<file path="src/rtl/ram_sum_ctrl.sv">
// ram_sum_ctrl: sums LEN consecutive RAM words starting at SRC.
// Writes the sum back to DST and reports it on sum with a done pulse.
module ram_sum_ctrl #(
  parameter int DATA_WIDTH = 32,
  parameter int ADDR_WIDTH = 4
) (
  input  logic                  clk,
  input  logic                  rst_n,
  input  logic                  start,
  input  logic [ADDR_WIDTH-1:0] src_addr,
  input  logic [ADDR_WIDTH:0]   len,
  input  logic [ADDR_WIDTH-1:0] dst_addr,
  output logic                  busy,
  output logic                  done,
  output logic [DATA_WIDTH-1:0] sum,
  output logic                  overflow,
  output logic [ADDR_WIDTH-1:0] ram_read_addr,
  output logic [ADDR_WIDTH-1:0] ram_write_addr,
  output logic                  ram_we,
  output logic [DATA_WIDTH-1:0] ram_wdata,
  input  logic [DATA_WIDTH-1:0] ram_q
);

  typedef enum logic [2:0] {
    IDLE,
    RUN,
    DRAIN,
    WRITE,
    DONE
  } state_t;

  state_t                state;
  logic [ADDR_WIDTH-1:0] src_l;
  logic [ADDR_WIDTH-1:0] dst_l;
  logic [ADDR_WIDTH:0]   len_l;
  logic [ADDR_WIDTH:0]   cnt;
  logic [DATA_WIDTH-1:0] acc;
  logic                  carry_seen;
  logic [1:0]            vld;
  logic [DATA_WIDTH:0]   acc_next;

  // Widened add so the carry out of the accumulator is visible.
  always_comb begin
    acc_next = {1'b0, acc} + {1'b0, ram_q};
  end

  // Control FSM plus the two-stage read-valid pipeline feeding the accumulator.
  always_ff @(posedge clk or negedge rst_n) begin
    if (!rst_n) begin
      state          <= IDLE;
      src_l          <= '0;
      dst_l          <= '0;
      len_l          <= '0;
      cnt            <= '0;
      acc            <= '0;
      carry_seen     <= 1'b0;
      vld            <= 2'b00;
      busy           <= 1'b0;
      done           <= 1'b0;
      sum            <= '0;
      overflow       <= 1'b0;
      ram_read_addr  <= '0;
      ram_write_addr <= '0;
      ram_we         <= 1'b0;
      ram_wdata      <= '0;
    end else begin
      done <= 1'b0;
      vld  <= {vld[0], 1'b0};
      if (vld[1]) begin
        acc <= acc_next[DATA_WIDTH-1:0];
        if (acc_next[DATA_WIDTH]) carry_seen <= 1'b1;
      end
      unique case (state)
        IDLE: begin
          if (start && !busy && !done) begin
            src_l      <= src_addr;
            dst_l      <= dst_addr;
            len_l      <= len;
            acc        <= '0;
            carry_seen <= 1'b0;
            if (len != '0) begin
              ram_read_addr <= src_addr;
              cnt           <= {{ADDR_WIDTH{1'b0}}, 1'b1};
              vld[0]        <= 1'b1;
              busy          <= 1'b1;
              state         <= RUN;
            end else begin
              cnt   <= '0;
              state <= DONE;
            end
          end
        end
        RUN: begin
          if (cnt == len_l) begin
            state <= DRAIN;
          end else begin
            ram_read_addr <= src_l + cnt[ADDR_WIDTH-1:0];
            cnt           <= cnt + 1'b1;
            vld[0]        <= 1'b1;
          end
        end
        DRAIN: begin
          // Last word is accumulated on this edge.
          if (vld[1] && !vld[0]) state <= WRITE;
        end
        WRITE: begin
          ram_we         <= 1'b1;
          ram_write_addr <= dst_l;
          ram_wdata      <= acc;
          state          <= DONE;
        end
        DONE: begin
          ram_we   <= 1'b0;
          done     <= 1'b1;
          busy     <= 1'b0;
          sum      <= acc;
          overflow <= carry_seen;
          state    <= IDLE;
        end
        default: state <= IDLE;
      endcase
    end
  end

endmodule

</file>
<file path="config.mk">
export PLATFORM = asap7
export DESIGN_NAME = ram_sum_ctrl
export DESIGN_NICKNAME = d
export VERILOG_FILES = /design/src/rtl/ram_sum_ctrl.sv
export SDC_FILE = /design/constraint.sdc
export NUM_CORES = 1
export LEC_CHECK = 0
export BUFFER_PORTS_ARGS = -buffer_cell BUFx4_ASAP7_75t_R
export CAP_MARGIN = 20
export CORE_AREA = 1.2 1.2 17.4 17.6
export CORNER = TC
export CTS_CLUSTER_DIAMETER = 15
export DETAILED_ROUTE_END_ITERATION = 8
export DIE_AREA = 0 0 18.6 18.8
export PLACE_DENSITY = 0.71
export RECOVER_POWER = 25
export SYNTH_ARGS = -nofsm -noshare
export SYNTH_HDL_FRONTEND = slang
export SYNTH_SLANG_ARGS = --single-unit
</file>
<file path="constraint.sdc">
# times in ps, capacitances in fF
create_clock -name clk -period 520 [get_ports clk]
set_input_delay 104 -clock clk [delete_from_list [all_inputs] [get_ports clk]]
set_output_delay 104 -clock clk [all_outputs]
set_load 3 [all_outputs]
</file>
<file path="asap7_excerpts/config.mk">
# From asap7/config.mk (excerpt)
# The design's config.mk overrides what is set with ?=.
export DONT_USE_CELLS          = *x1p*_ASAP7* *xp*_ASAP7*
export DONT_USE_CELLS          += SDF* ICG*
export MIN_ROUTING_LAYER       ?= M2
export MIN_CLK_ROUTING_LAYER   ?= M4
export MAX_ROUTING_LAYER       ?= M7
</file>
<file path="asap7_excerpts/tech.lef">
# From asap7/lef/asap7_tech_1x_201209.lef (excerpt)
LAYER M1
  TYPE ROUTING ;
  DIRECTION VERTICAL ;
  PITCH 0.036 ;
  WIDTH 0.018 ;
END M1
LAYER M2
  TYPE ROUTING ;
  DIRECTION HORIZONTAL ;
  WIDTH 0.018 ;
  PITCH 0.045 0.036 ;
END M2
LAYER M3
  TYPE ROUTING ;
  DIRECTION VERTICAL ;
  PITCH 0.036 ;
  WIDTH 0.018 ;
END M3
LAYER M4
  TYPE ROUTING ;
  DIRECTION HORIZONTAL ;
  PITCH 0.048 ;
  WIDTH 0.024 ;
END M4
LAYER M5
  TYPE ROUTING ;
  DIRECTION VERTICAL ;
  PITCH 0.048 ;
  WIDTH 0.024 ;
END M5
LAYER M6
  TYPE ROUTING ;
  DIRECTION HORIZONTAL ;
  PITCH 0.064 ;
  WIDTH 0.032 ;
END M6
LAYER M7
  TYPE ROUTING ;
  DIRECTION VERTICAL ;
  PITCH 0.064 ;
  WIDTH 0.032 ;
  TYPE ROUTING ;
  DIRECTION VERTICAL ;
END M7
# From asap7/lef/asap7sc7p5t_28_R_1x_220121a.lef (excerpt)
SITE asap7sc7p5t
  CLASS CORE ;
  SIZE 0.054 BY 0.270 ;
END asap7sc7p5t
</file>
<file path="asap7_excerpts/setRC.tcl">
# From asap7/setRC.tcl (excerpt)
# Resistance in kohm and capacitance in fF, per um of wire. Final timing uses extracted values instead.
set_layer_rc -layer M2 -resistance 4.62311E-02 -capacitance 1.84542E-01
set_layer_rc -layer M3 -resistance 3.63251E-02 -capacitance 1.53955E-01
set_layer_rc -layer M4 -resistance 2.03083E-02 -capacitance 1.89434E-01
set_layer_rc -layer M5 -resistance 1.93005E-02 -capacitance 1.71593E-01
set_layer_rc -layer M6 -resistance 1.18619E-02 -capacitance 1.76146E-01
set_layer_rc -layer M7 -resistance 1.25311E-02 -capacitance 1.47030E-01
set_wire_rc -signal -resistance 3.23151E-02 -capacitance 1.73323E-01
set_wire_rc -clock -resistance 5.13971E-02 -capacitance 1.44549E-01
</file>
<file path="asap7_excerpts/cells.lib">
/* An excerpt, not the whole library; the values are those that the flow read. It holds, for a
   selection of cell families, the type with the most instances after synthesis of the first run. It
   also covers part of the worst setup path after layout of the first run. Delay tables are given
   for some arcs of that path, cut to the rows and columns near its slews and loads. Of an arc's
   conditions, only those that set its delay on the path are kept. Units and nominal conditions, the
   same in each file, are given once. Everything else is left out. */
/* asap7/lib/NLDM/asap7sc7p5t_INVBUF_RVT_TT_nldm_220122.lib.gz */
library (asap7sc7p5t_INVBUF_RVT_TT_nldm_211120) {
  delay_model : table_lookup;
  capacitive_load_unit (1,ff);
  leakage_power_unit : "1pW";
  time_unit : "1ps";
  voltage_unit : "1V";
  nom_temperature : 25;
  nom_voltage : 0.7;
  operating_conditions (PVT_0P7V_25C) {
    process : 1;
    temperature : 25;
    voltage : 0.7;
  }
  lu_table_template (delay_template_7x7_x1) {
    variable_1 : input_net_transition;
    variable_2 : total_output_net_capacitance;
  }
  cell (INVx1_ASAP7_75t_R) {
    area : 0.04374;
    leakage_power () {
      value : 51.1588;
    }
    pin (Y) {
      direction : output;
      function : "!A";
      timing () {
        related_pin : "A";
        timing_sense : negative_unate;
        timing_type : combinational;
        cell_fall (delay_template_7x7_x1) {
          index_1 ("20, 40");
          index_2 ("1.44, 2.88");
          values ( \
            "13.3743, 18.4017", \
            "17.8226, 24.5832" \
          );
        }
      }
    }
    pin (A) {
      direction : input;
      capacitance : 0.619928;
    }
  }
}
/* asap7/lib/NLDM/asap7sc7p5t_OA_RVT_TT_nldm_211120.lib.gz */
library (asap7sc7p5t_OA_RVT_TT_nldm_211120) {
  lu_table_template (delay_template_7x7_x1) {
    variable_1 : input_net_transition;
    variable_2 : total_output_net_capacitance;
  }
  cell (OA211x2_ASAP7_75t_R) {
    area : 0.11664;
    pin (Y) {
      direction : output;
      function : "(A1 * B * C) + (A2 * B * C)";
      timing () {
        related_pin : "A2";
        timing_sense : positive_unate;
        timing_type : combinational;
        cell_fall (delay_template_7x7_x1) {
          index_1 ("10, 20");
          index_2 ("1.44, 2.88, 5.76");
          values ( \
            "32.887, 36.8456, 43.1907", \
            "35.7935, 39.7477, 46.1009" \
          );
        }
      }
    }
    pin (A1) {
      direction : input;
      capacitance : 0.488092;
    }
    pin (A2) {
      direction : input;
      capacitance : 0.516908;
    }
    pin (B) {
      direction : input;
      capacitance : 0.393812;
    }
    pin (C) {
      direction : input;
      capacitance : 0.404454;
    }
  }
  cell (OA21x2_ASAP7_75t_R) {
    area : 0.10206;
    leakage_power () {
      value : 177.822;
    }
    pin (Y) {
      direction : output;
      function : "(A1 * B) + (A2 * B)";
    }
    pin (A1) {
      direction : input;
      capacitance : 0.554684;
    }
    pin (A2) {
      direction : input;
      capacitance : 0.584891;
    }
    pin (B) {
      direction : input;
      capacitance : 0.572654;
    }
  }
}
/* asap7/lib/NLDM/asap7sc7p5t_SEQ_RVT_TT_nldm_220123.lib */
library (asap7sc7p5t_SEQ_RVT_TT_nldm_220123) {
  cell (DFFASRHQNx1_ASAP7_75t_R) {
    area : 0.37908;
    leakage_power () {
      value : 288.555;
    }
    pin (QN) {
      direction : output;
      function : "IQN";
    }
    pin (CLK) {
      direction : input;
      capacitance : 0.462899;
    }
    pin (D) {
      direction : input;
      capacitance : 0.561679;
    }
    pin (RESETN) {
      direction : input;
      capacitance : 0.73979;
    }
    pin (SETN) {
      direction : input;
      capacitance : 1.07945;
    }
    ff (IQN,IQNN) {
      clear : "!SETN";
      clocked_on : "CLK";
      next_state : "!D";
      preset : "!RESETN";
    }
  }
}
/* asap7/lib/NLDM/asap7sc7p5t_SIMPLE_RVT_TT_nldm_211120.lib.gz */
library (asap7sc7p5t_SIMPLE_RVT_TT_nldm_211120) {
  lu_table_template (delay_template_7x7_x1) {
    variable_1 : input_net_transition;
    variable_2 : total_output_net_capacitance;
  }
  cell (AND2x2_ASAP7_75t_R) {
    area : 0.08748;
    pin (Y) {
      direction : output;
      function : "(A * B)";
      timing () {
        related_pin : "B";
        timing_sense : positive_unate;
        timing_type : combinational;
        cell_fall (delay_template_7x7_x1) {
          index_1 ("20, 40");
          index_2 ("1.44, 2.88");
          values ( \
            "24.3725, 27.4639", \
            "30.8326, 34.0313" \
          );
        }
      }
    }
    pin (A) {
      direction : input;
      capacitance : 0.483326;
    }
    pin (B) {
      direction : input;
      capacitance : 0.526322;
    }
  }
  cell (OR3x1_ASAP7_75t_R) {
    area : 0.08748;
    pin (Y) {
      direction : output;
      function : "(A) + (B) + (C)";
      timing () {
        related_pin : "C";
        timing_sense : positive_unate;
        timing_type : combinational;
        cell_rise (delay_template_7x7_x1) {
          index_1 ("10, 20, 40, 80");
          index_2 ("0.72, 1.44, 2.88");
          values ( \
            "16.0139, 19.159, 25.0419", \
            "19.1532, 22.2542, 28.1275", \
            "23.645, 26.787, 32.7036", \
            "29.68, 32.863, 38.6719" \
          );
        }
      }
    }
    pin (A) {
      direction : input;
      capacitance : 0.591509;
    }
    pin (B) {
      direction : input;
      capacitance : 0.553062;
    }
    pin (C) {
      direction : input;
      capacitance : 0.553348;
    }
  }
  cell (XOR2x1_ASAP7_75t_R) {
    area : 0.17496;
    pin (Y) {
      direction : output;
      function : "(A * !B) + (!A * B)";
      timing () {
        related_pin : "B";
        timing_sense : positive_unate;
        timing_type : combinational;
        when : "!A";
        cell_rise (delay_template_7x7_x1) {
          index_1 ("5, 10, 20, 40");
          index_2 ("0.72, 1.44, 2.88, 5.76");
          values ( \
            "18.1094, 21.0391, 26.5211, 37.4079", \
            "19.6329, 22.5274, 28.1194, 39.0669", \
            "22.2973, 25.231, 30.916, 42.0106", \
            "26.5112, 29.4448, 35.0869, 46.3261" \
          );
        }
      }
    }
    pin (A) {
      direction : input;
      capacitance : 1.519;
    }
    pin (B) {
      direction : input;
      capacitance : 1.52258;
    }
  }
}
</file>
The excerpt's cells in the synthesized netlist of the first run
- instances and area (library cell ; count ; area of all instances (um^2)):
    DFFASRHQNx1 ; 132 ; 50.039
    INVx1 ; 129 ; 5.642
    OA21x2 ; 95 ; 9.696
    OR3x1 ; 64 ; 5.599
    AND2x2 ; 63 ; 5.511
    OA211x2 ; 21 ; 2.449
    XOR2x1 ; 1 ; 0.175
    types not in the excerpt (39) ; 433 ; 49.091
    all cells ; 938 ; 128.202

Cell delays on the worst setup path of the routed design of the first run
Extracted parasitics: loads include the wires, and delays are computed at the effective capacitance, not at the whole load.
- kind: flip-flop to flip-flop
- clock arrival at the launching flip-flop: 86.5 ps
- arc by arc (library cell ; timing arc ; edge in and out ; wire delay to the input (ps) ; input slew (ps) ; fanout ; load (fF) ; cell delay (ps) ; arrival at the output (ps)):
    DFFASRHQNx1 ; CLK -> QN ; rise -> rise ; 0.0 ; 20.7 ; 3 ; 2.47 ; 67.7 ; 154.3
    INVx1 ; A -> Y ; rise -> fall ; 0.2 ; 36.1 ; 4 ; 2.36 ; 21.0 ; 175.5
    AND2x2 ; B -> Y ; fall -> fall ; 0.2 ; 24.6 ; 1 ; 1.58 ; 26.1 ; 201.7
    FAx1 ; CI -> CON ; fall -> rise ; 0.1 ; 10.6 ; 3 ; 3.18 ; 39.8 ; 241.6
    NOR2x1 ; A -> Y ; rise -> fall ; 0.2 ; 74.0 ; 1 ; 1.01 ; 25.4 ; 267.2
    MAJx2 ; C -> Y ; fall -> fall ; 0.1 ; 25.2 ; 2 ; 1.77 ; 33.7 ; 301.0
    OA211x2 ; A2 -> Y ; fall -> fall ; 0.2 ; 13.7 ; 3 ; 2.55 ; 36.9 ; 338.1
    AOI21x1 ; A1 -> Y ; fall -> rise ; 0.3 ; 19.5 ; 4 ; 4.29 ; 27.4 ; 365.8
    OA21x2 ; A1 -> Y ; rise -> rise ; 0.7 ; 44.9 ; 4 ; 3.78 ; 37.9 ; 404.4
    OA31x2 ; A3 -> Y ; rise -> rise ; 0.5 ; 23.1 ; 1 ; 1.62 ; 30.7 ; 435.7
    XOR2x1 ; B -> Y ; rise -> rise ; 0.1 ; 14.3 ; 2 ; 1.66 ; 24.5 ; 460.3
    OR3x1 ; C -> Y ; rise -> rise ; 0.1 ; 23.0 ; 1 ; 0.61 ; 19.3 ; 479.8
    AND3x1 ; B -> Y ; rise -> rise ; 0.0 ; 9.9 ; 1 ; 0.70 ; 24.0 ; 503.8
- arrival: 503.8 ps
- required time: 584.0 ps
- slack: 80.1 ps

==> flow_summary.json, run 1 <==
{
  "drt_iter0_markers": 217,
  "wl_mm": 2.726,
  "ys_seq_area_share_pct": 39.03,
  "relSlewSlack_pct": -95.89,
  "finClkSkew_ps": 7.796,
  "drive_gt1_share_pct": 38.55,
  "clock_path_buffers": 2,
  "ys_seq_elements": 132,
  "powerDensity_nw_per_um2": 15640,
  "dpl-instance-area_um2": 147.1,
  "syn_area_um2": 128.2,
  "ys_warn_count": 1,
  "final-hold-violation-count": 0,
  "port_buffers": 123,
  "grt_pass1_wl_mm": 4.265,
  "grt_util_all_layers_pct": 9.518,
  "core_region_area_um2": 261.6,
  "routabilityCongestion": 0.5511,
  "cts_max_level": 4,
  "grt_setup_unrepaired": "false",
  "finalInstanceArea_um2": 153.1,
  "ys_types": 46,
  "start_kind": "flop",
  "ctsHoldBuffers": 0,
  "max-cap-violations": 1,
  "crit_fanout": 4,
  "cts_root_buf": "BUFx4",
  "min_period_ps": 439.9,
  "netlist_top_cells_area": "DFFASRHQNx1 (39%), OA21x2 (7.6%), XNOR2x2 (4.5%), INVx1 (4.4%), OR3x1 (4.4%)",
  "syn_inst": 938,
  "worstMarginPinSlew_ps": 626.8,
  "r2r_start": "acc[0]$_DFF_PN0_",
  "start_util_pct": 49.01,
  "worstPathArrival_ps": 504,
  "clock-sinks": 132,
  "clock_latency_ps": 87,
  "post_cts_resized": 0,
  "violations": "capacitance limit, slew limit",
  "crit_start": "acc[0]$_DFF_PN0_",
  "post-dp-hpwl_mm": 2.003,
  "setup_viol": 0,
  "fmax_mhz": 2273,
  "grt_pass1_vias": 8338,
  "num_rows": 60,
  "io_pins": 124,
  "cts_buffers": 17,
  "fin_nets": 1226,
  "drc_errors": 0,
  "post_drt_via_cell_ratio": 7.132,
  "ir_drop_uv": 5454,
  "fin_crit_sh_pct": 84.59,
  "hold_class": "in -> reg",
  "die_x_um": 18.60,
  "diodes": 0,
  "synthDominantCellAreaShare_pct": 39.03,
  "maxSlewViolCount": 133,
  "grt_max_degree": 133,
  "ant_nets": 0,
  "dr.pass1.iters": 4,
  "p_leak_nw": 107.1,
  "cts_setup_buffers": 0,
  "wl_per_cell_um": 2.084,
  "die_area_um2": 349.7,
  "num_vias": 9329,
  "worst_hold_slack_ps": 42.29,
  "layout.cells.non_filler": 1308,
  "min_from": "dst_addr[3]",
  "crit_type": "reg -> reg",
  "die_height_um": 18.80,
  "dpl.cell_count": 1276,
  "synth_top_area_cell": "DFFASRHQNx1",
  "clk_pin_slew_worst_paths_ps": 22,
  "globalRouteOverflowTotal": 0,
  "synth_area_per_cell_um2": 0.1367,
  "syn_to_final_growth_pct": 19.44,
  "cts_tree": "built",
  "status": "finished with violations",
  "cp.required_ps": 584,
  "tns_ps": 0,
  "end_kind": "flop"
}
-- cell families (layout without fill, tap and decap cells) --
logic type	Yosys count	count (layout)	synth area share [%]
AO/OA/AOI/OAI	243	243	21.41
flip-flops	132	132	39.03
AND/OR/NAND/NOR	298	298	21.30
other	1	132	0.03412
XOR/XNOR	62	62	7.904
buffers and inverters	176	295	7.483
adder cells (fa/ha/maj)	26	26	2.832
-- routing by layer --
metal / vias to the layer above / part of all wire [%] / GRT usage [%] / wire length [um]
M2: 5234 / 39 / 22.34 / 1052
M6: 0 / 0 / 0 / 0
M3: 534 / 48 / 18.51 / 1304
M1: 3471 / - / - / -
M4: 90 / 9.7 / 3.230 / 264
M5: 0 / 3.8 / 2.808 / 104
M7: - / 0 / 0 / 0
-- power breakdown --
group | leakage, nW | switching, W | internal [W] | total, W
clock network | 7.26 | 0.000147 | 0.000164 | 0.000311
registers | 24.0 | 0.000136 | 0.000543 | 0.000678
logic | 75.9 | 0.000682 | 0.000723 | 0.00140
total | 107 | 0.000965 | 0.00143 | 0.00239
-- cell usage after synthesis (all sizes together) --
master	instances
AO31	9
TIEHI	1
NOR2	18
XOR2	14
AND2	64
NOR3	6
AO21	54
OR2	18
AO22	5
AOI211	3
OA22	1
OR4	5
FA	3
OR5	3
OR3	64
INV	131
OAI21	28
AO211	2
NAND2	56
AO221	9
OA31	1
AOI221	1
AND3	48
AOI22	1
OA211	21
AND4	14
DFFASRHQN	132
MAJ	23
OA21	95
XNOR2	48
AOI21	8
AO32	5
BUF	45
NAND3	2
-- cells in the final DEF (no fill, tap or decap), drive strengths merged --
cell type,n
OR3,64
AND2,64
FA,3
AO31,9
AOI22,1
XOR2,14
OR5,3
NAND3,2
AO211,2
OA21,95
AOI21,8
NAND2,56
AO221,9
AOI221,1
OA211,21
AO32,5
AND4,14
OA22,1
AOI211,3
INV,139
AO22,5
NOR2,18
BUF,151
XNOR2,48
OA31,1
TIEHI,132
OR2,18
OAI21,28
DFFASRHQN,132
AO21,54
NOR3,6
OR4,5
CKINVDC,5
AND3,48
MAJ,23
-- cell type report --
class / instances / area [um2]
clock inverter: 13 / 2.391
multi-input combinational: 629 / 68.53
fill: 1375 / 108.4
tap: 120 / 3.499
timing repair buffer: 132 / 13.38
sequential: 132 / 50.04
clock buffer: 19 / 3.747
inverter: 131 / 5.759
tie: 132 / 5.774
-- through the flow --
step	utilization (%)	total power, W	setup WS [ps]
final	58.54	0.002394	80.13
after detailed placement	56.24	0.002090	45.37
after floorplan	-	0.001820	90.76
after global placement	56.24	0.002078	49.90
after CTS	58.59	0.002400	81.15
after global routing	58.54	0.002485	65.79
-- path summary, 6_finish.rpt --
check,endpoint,slack [ps],depth (start not counted)
max,acc[28]$_DFF_PN0_,80,12
min,dst_l[3]$_DFFE_PN0P_,42,2
max reg2reg,acc[28]$_DFF_PN0_,80,12
min reg2reg,vld[1]$_DFF_PN0_,46,1
max in group asynchronous,acc[7]$_DFF_PN0_,218,2
min in group asynchronous,sum[23]$_DFFE_PN0P_,175,2
-- state kept, by name (all words and copies together) (netlist names), 2 cells and up --
register,flops
ram_write_addr,4
len_l,5
vld,2
ram_read_addr,4
state,3
acc,32
cnt,5
sum,32
src_l,4
ram_wdata,32
dst_l,4
-- critical path: stages, from the launching register on --
cell,delay [ps]
DFFASRHQNx1,68
INVx1,21
AND2x2,26
FAx1,40
NOR2x1,25
MAJx2,34
OA211x2,37
AOI21x1,27
OA21x2,38
OA31x2,31
XOR2x1,25
OR3x1,19
AND3x1,24
(Power assumes the default switching activity.)
==> run 2, diff against run 1 <==
--- a/config.mk
+++ b/config.mk
@@ -12,7 +12,7 @@
 export CTS_CLUSTER_DIAMETER = 15
 export DETAILED_ROUTE_END_ITERATION = 8
 export DIE_AREA = 0 0 18.6 18.8
-export PLACE_DENSITY = 0.71
+export PLACE_DENSITY = 0.74
 export RECOVER_POWER = 25
 export SYNTH_ARGS = -nofsm -noshare
 export SYNTH_HDL_FRONTEND = slang
==> constraint.sdc (replaced) <==
# times in ps, capacitances in fF
create_clock -name clk -period 400 [get_ports clk]
set_input_delay 80 -clock clk [delete_from_list [all_inputs] [get_ports clk]]
set_output_delay 80 -clock clk [all_outputs]
set_load 3 [all_outputs]
==> run 2 against run 1 <==
Effect of this change:
- core utilization is 1.5 points higher
- largest power group unchanged
- critical endpoint is now acc[18]$_DFF_PN0_
- sequential share of layout area fell by 0.80 points
- sequential cell count unchanged
- global-route usage up 0.33 points
- clock power rose by 27%
- setup slack worse by 91 ps
- die area stayed put
- critical path type unchanged
- the flow finishes with violations (setup timing)
==> flow_summary.json, run 2 (synthesized netlist as in run 1, its figures left out) <==
{
  "status": "finished with violations",
  "violations": "setup timing",
  "swShare_pct": 40.09,
  "gr-usage-m2_pct": 22.89,
  "r2r-end": "acc[18]$_DFF_PN0_",
  "critPathMaxStageDelay_ps": 64,
  "largestRegisters": "acc: 32 flops, ram_wdata: 32 flops, sum: 32 flops",
  "p_comb_share_pct": 61.1,
  "drive_gt1_share_pct": 41.15,
  "seq_area_um2": 50.04,
  "syn_to_final_growth_pct": 22.42,
  "worstPathArrival_ps": 475,
  "post-dp-hpwl_mm": 2.089,
  "tns_ps": -63.55,
  "multi_input_area_um2": 68.60,
  "drt_iter0_markers": 207,
  "r2r_start": "acc[0]$_DFF_PN0_",
  "num_rows": 60,
  "cts_tree": "built",
  "start_util_pct": 49.01,
  "pre_cts_slack_ps": -36.74,
  "grt_busiest_layer": "M2",
  "ctsHoldBuffers": 0,
  "worstMarginPinSlew_ps": 287.6,
  "die_height_um": 18.80,
  "clock-sinks": 132,
  "clk_pin_slew_worst_paths_ps": 18,
  "m4_usage_pct": 2.629,
  "reg2reg_slack_ps": -11,
  "cp.required_ps": 464,
  "num_vias": 9519,
  "end_kind": "flop",
  "fin_nets": 1275,
  "grt_pass1_vias": 8859,
  "powerDensity_nw_per_um2": 20320,
  "switching_power_w": 0.001278,
  "fin_crit_sh_pct": 102.7,
  "diodes": 0,
  "grt_pass1_wl_mm": 4.456,
  "layout_common_cells": "DFFASRHQNx1 (132), TIEHIx1 (132), INVx1 (128)",
  "crit_path_frequent_cell": "OA211x2",
  "min_period_ps": 410.9,
  "layout.cells.non_filler": 1357,
  "crit_type": "reg -> reg",
  "clock_path_buffers": 2,
  "cts_root_buf": "BUFx4",
  "cts_max_level": 4,
  "fmax_mhz": 2434,
  "io_pins": 124,
  "globalRouteOverflowTotal": 0,
  "wl_mm": 2.808,
  "worst_slack_ps": -10.92,
  "ant_nets": 0,
  "grt_setup_unrepaired": "true",
  "crit_path_cell_trace": "INVx2 -> AND2x4 -> FAx1 -> NAND2x1 -> OA211x2 -> OA211x2 -> OA21x2 -> OR3x1 -> AO22x2 -> XNOR2x1 -> OAI21x1 -> AND3x1",
  "start_kind": "flop",
  "maxSlewViolCount": 0,
  "wl_per_cell_um": 2.069,
  "hold_class": "in -> reg",
  "die_area_um2": 349.7,
  "r2r_cells": 12,
  "core_region_area_um2": 261.6,
  "drc_errors": 0,
  "p_leak_nw": 113.0,
  "port_buffers": 123,
  "seqPwrFrac_pct": 26.6,
  "worst_hold_slack_ps": 22.80,
  "p_int_w": 0.001911,
  "clock_latency_ps": 85,
  "min_from": "dst_addr[1]",
  "hold_depth": 2,
  "crit_fanout": 4,
  "grt_util_all_layers_pct": 9.844,
  "global_route.usage.m3_pct": 20.02,
  "dr.pass1.iters": 4,
  "relSlewSlack_pct": 10.13,
  "cts_buffers": 17,
  "fillCellCount": 1410,
  "ir_drop_uv": 10020,
  "grt_max_degree": 55,
  "final-hold-violation-count": 0,
  "power_frac_clock_pct": 12.3,
  "dpl.cell_count": 1321,
  "setup_viol": 9,
  "max-cap-violations": 0,
  "routabilityCongestion": 0.5527,
  "cpMaxStageDelayCell": "DFFASRHQNx1",
  "post_drt_via_cell_ratio": 7.015,
  "hold_end": "dst_l[1]$_DFFE_PN0P_",
  "die_x_um": 18.60,
  "finClkSkew_ps": 6.235
}
-- run 2: through the flow --
step	power, W	utilization, %	cell area, um2
final	0.003189	60.00	156.9
after global routing	0.003309	60.00	156.9
after CTS	0.003190	59.95	156.8
after detailed placement	0.002789	57.78	151.1
after global placement	0.002769	57.78	151.1
after floorplan	0.002367	-	133.9
-- run 2: how the worst max path moves through the flow --
stage                             end  slack (ps)  depth (start not counted)              from
detailed placement  acc[18]$_DFF_PN0_         -37                         12          ram_q[0]
floorplan           acc[28]$_DFF_PN0_          -7                         12  acc[0]$_DFF_PN0_
global placement    acc[18]$_DFF_PN0_         -35                         12          ram_q[0]
finish              acc[18]$_DFF_PN0_         -11                         12  acc[0]$_DFF_PN0_
global route        acc[24]$_DFF_PN0_         -26                         12  acc[0]$_DFF_PN0_
CTS                 acc[18]$_DFF_PN0_         -10                         12  acc[0]$_DFF_PN0_
-- run 2: area by class of cell --
type,instances,share of cell area [%]
inverter,131,3.679
clock buffer,18,2.258
tap,120,2.230
clock inverter,14,1.208
sequential,132,31.88
multi-input combinational,629,43.71
timing repair buffer,181,11.35
tie,132,3.679
-- run 2: critical path: cells and delay by family, from the launching register on --
kind	cells	cell delay, ps
adder cells (fa/ha/maj)	1	37
flip-flops	1	64
AO/OA/AOI/OAI	5	151
AND/OR/NAND/NOR	4	98
buffers and inverters	1	15
XOR/XNOR	1	23
-- run 2: repair_timing --
| item | in CTS | in global routing |
|---|---|---|
| setup buffers | 2 | 2 |
| gates resized for setup | 2 | 0 |
| pin swaps | 8 | 1 |
| endpoints found under the setup margin | 10 | 12 |
-- run 2: power groups by stage --
stage          Combinational, W  Clock, W  Sequential, W
2_1_floorplan           0.00152         0       0.000847
3_3_place_gp            0.00192         0       0.000853
3_5_place_dp            0.00193         0       0.000856
4_1_cts                 0.00194  0.000397       0.000848
5_1_grt                 0.00204  0.000411       0.000861
6_report                0.00195  0.000394       0.000848
-- run 2: routing by layer --
metal | wire (um) | vias to the layer above
M1 | - | 3568
M2 | 1087 | 5339
M3 | 1365 | 521
M4 | 262 | 91
M6 | 0 | 0
M7 | 0 | -
M5 | 92 | 0
==> run 3, diff against run 2 <==
==> config.mk (replaced) <==
export PLATFORM = asap7
export DESIGN_NAME = ram_sum_ctrl
export DESIGN_NICKNAME = d
export VERILOG_FILES = /design/src/rtl/ram_sum_ctrl.sv
export SDC_FILE = /design/constraint.sdc
export NUM_CORES = 1
export LEC_CHECK = 0
export CAP_MARGIN = 20
export CORE_AREA = 1.2 1.2 17.4 17.6
export CORNER = TC
export CTS_CLUSTER_DIAMETER = 15
export CTS_CLUSTER_SIZE = 10
export DETAILED_ROUTE_END_ITERATION = 8
export DIE_AREA = 0 0 18.6 18.8
export DONT_BUFFER_PORTS = 1
export PLACE_DENSITY = 0.69
export RECOVER_POWER = 25
export SETUP_SLACK_MARGIN = 5.0
export SYNTH_ARGS = -nofsm -noshare
export SYNTH_HDL_FRONTEND = slang
export SYNTH_SLANG_ARGS = --single-unit
==> run 3 against run 2 <==
Effect of this change:
- via count is 5.5% lower
- clock-buffer cell count increased by 2
- clock power grew 2%
- critical endpoint is now acc[26]$_DFF_PN0_
- largest cell class unchanged
- clock skew fell by 0.62 ps
- hold slack got worse by 12 ps
- largest power group unchanged
- register-to-register slack got worse by 2 ps
- the flow finishes with violations (capacitance limit, slew limit, setup timing)
==> flow_summary.json, run 3 (synthesized netlist as in run 1, its figures left out) <==
{
  "status": "finished with violations",
  "violations": "capacitance limit, slew limit, setup timing",
  "fmax_mhz": 2424,
  "critPathMaxStageDelay_ps": 60,
  "wl_mm": 2.721,
  "ir_drop_uv": 6492,
  "globalRouteOverflowTotal": 0,
  "ant_nets": 0,
  "grt_util_all_layers_pct": 9.437,
  "postLayoutCoreUtil_pct": 55.13,
  "worstPathArrival_ps": 477,
  "core_region_area_um2": 261.6,
  "crit_path_cell_trace": "INVx1 -> AND2x2 -> FAx1 -> NAND2x1 -> OA211x2 -> OA211x2 -> OA21x2 -> OR5x1 -> AOI22x1 -> OR4x1 -> XNOR2x1 -> AND2x2",
  "fin_crit_sh_pct": 103.1,
  "post_drt_via_cell_ratio": 7.293,
  "grt_pass1_vias": 8225,
  "worst_slack_ps": -12.47,
  "cts_root_buf": "BUFx4",
  "maxSlewViolCount": 133,
  "start_util_pct": 49.01,
  "end_kind": "flop",
  "max-cap-violations": 1,
  "p_leak_nw": 97.12,
  "layout_common_cells": "DFFASRHQNx1 (132), TIEHIx1 (132), INVx1 (129)",
  "port_buffers": 0,
  "num_rows": 60,
  "num_vias": 9000,
  "post-dp-hpwl_mm": 2.028,
  "diodes": 0,
  "cts_buffers": 17,
  "finalInstanceArea_um2": 144.2,
  "cts_tree": "built",
  "clock_path_buffers": 2,
  "min_period_ps": 412.5,
  "drt_iter0_markers": 193,
  "die_height_um": 18.80,
  "cp.required_ps": 464,
  "relSlewSlack_pct": -90.21,
  "powerDensity_nw_per_um2": 20750,
  "fillCellCount": 1387,
  "worstMarginPinSlew_ps": 608.7,
  "drive_gt1_share_pct": 34.56,
  "cts_max_level": 4,
  "finClkSkew_ps": 5.612,
  "dr_wl_m3_mm": 1.279,
  "wl_per_cell_um": 2.205,
  "hold_class": "in -> reg",
  "grt_pass1_wl_mm": 4.223,
  "crit_fanout": 3,
  "cpMaxStageDelayCell": "DFFASRHQNx1",
  "start_kind": "flop",
  "final-hold-violation-count": 0,
  "wl_m2_mm": 1.057,
  "largestRegisters": "acc: 32 flops, ram_wdata: 32 flops, sum: 32 flops",
  "clock-sinks": 132,
  "dr.pass1.iters": 4,
  "pre_cts_slack_ps": -17.59,
  "die_area_um2": 349.7,
  "routabilityCongestion": 0.5492,
  "clk_pin_slew_worst_paths_ps": 16,
  "clock_latency_ps": 85,
  "setup_viol": 8,
  "crit_type": "reg -> reg",
  "syn_to_final_growth_pct": 12.49,
  "worst_hold_slack_ps": 10.74,
  "grt_max_degree": 133,
  "dpl-instance-area_um2": 137.2,
  "grt_setup_unrepaired": "true",
  "dr_wl_m4_um": 271,
  "fin_nets": 1153,
  "io_pins": 124,
  "drc_errors": 0,
  "tns_ps": -50.34,
  "die_x_um": 18.60
}
[run 3: cell types whose count changed in the layout (fill, tap and decap cells not counted), sizes merged]
cell	delta
BUF	-120
INV	-3
[run 3: area by class of cell]
| class | instances | area (um2) | share of cell area [%] |
|---|---|---|---|
| sequential | 132 | 50.04 | 34.70 |
| timing repair buffer | 59 | 5.088 | 3.528 |
| tap | 120 | 3.499 | 2.426 |
| multi-input combinational | 629 | 68.54 | 47.53 |
| inverter | 131 | 5.759 | 3.994 |
| clock buffer | 20 | 3.980 | 2.760 |
| clock inverter | 11 | 1.531 | 1.062 |
| tie | 132 | 5.774 | 4.004 |
[run 3: metal layers]
metal / track usage, % / share of wire (%)
M2: 22.35 / 39
M3: 18.45 / 47
M4: 3.030 / 10
M5: 2.610 / 4.1
M6: 0 / 0
M7: 0 / 0
[run 3: path summary, 6_finish.rpt]
path	start	endpoint	slack, ps	depth (start not counted)
max in group asynchronous	rst_n	acc[10]$_DFF_PN0_	143	1
worst max-delay path	acc[0]$_DFF_PN0_	acc[26]$_DFF_PN0_	-12	12
min in group asynchronous	rst_n	src_l[2]$_DFFE_PN0P_	128	1
worst max register to register	acc[0]$_DFF_PN0_	acc[26]$_DFF_PN0_	-12	12
worst min-delay path	src_addr[1]	src_l[1]$_DFFE_PN0P_	11	2
worst min register to register	vld[0]$_DFF_PN0_	vld[1]$_DFF_PN0_	46	1
[run 3: through the flow]
stage / total power [W] / cells
floorplan: 0.002367 / 1069
finish: 0.002992 / 1234
global placement: 0.002559 / 1184
global route: 0.003102 / 1234
detailed placement: 0.002574 / 1184
CTS: 0.002991 / 1230
[run 3: report_power, final]
group          internal (W)  switching, W
registers          0.000706      0.000140
logic              0.000839      0.000906
clock network      0.000222      0.000179
total               0.00177       0.00122
[run 3: timing repair]
item / in CTS / in global routing
setup buffers: 2 / 4
endpoints found under the hold margin: 144 / 0
pin swaps: 10 / 8
setup endpoints to repair: 10 / 12
hold buffers: 13 / 0
[run 3: worst max-delay path: cells and delay by family, from the launching register on]
family	cells	cell delay, ps
AND/OR/NAND/NOR	5	129
AO/OA/AOI/OAI	4	125
flip-flops	1	60
adder cells (fa/ha/maj)	1	40
XOR/XNOR	1	22
buffers and inverters	1	14
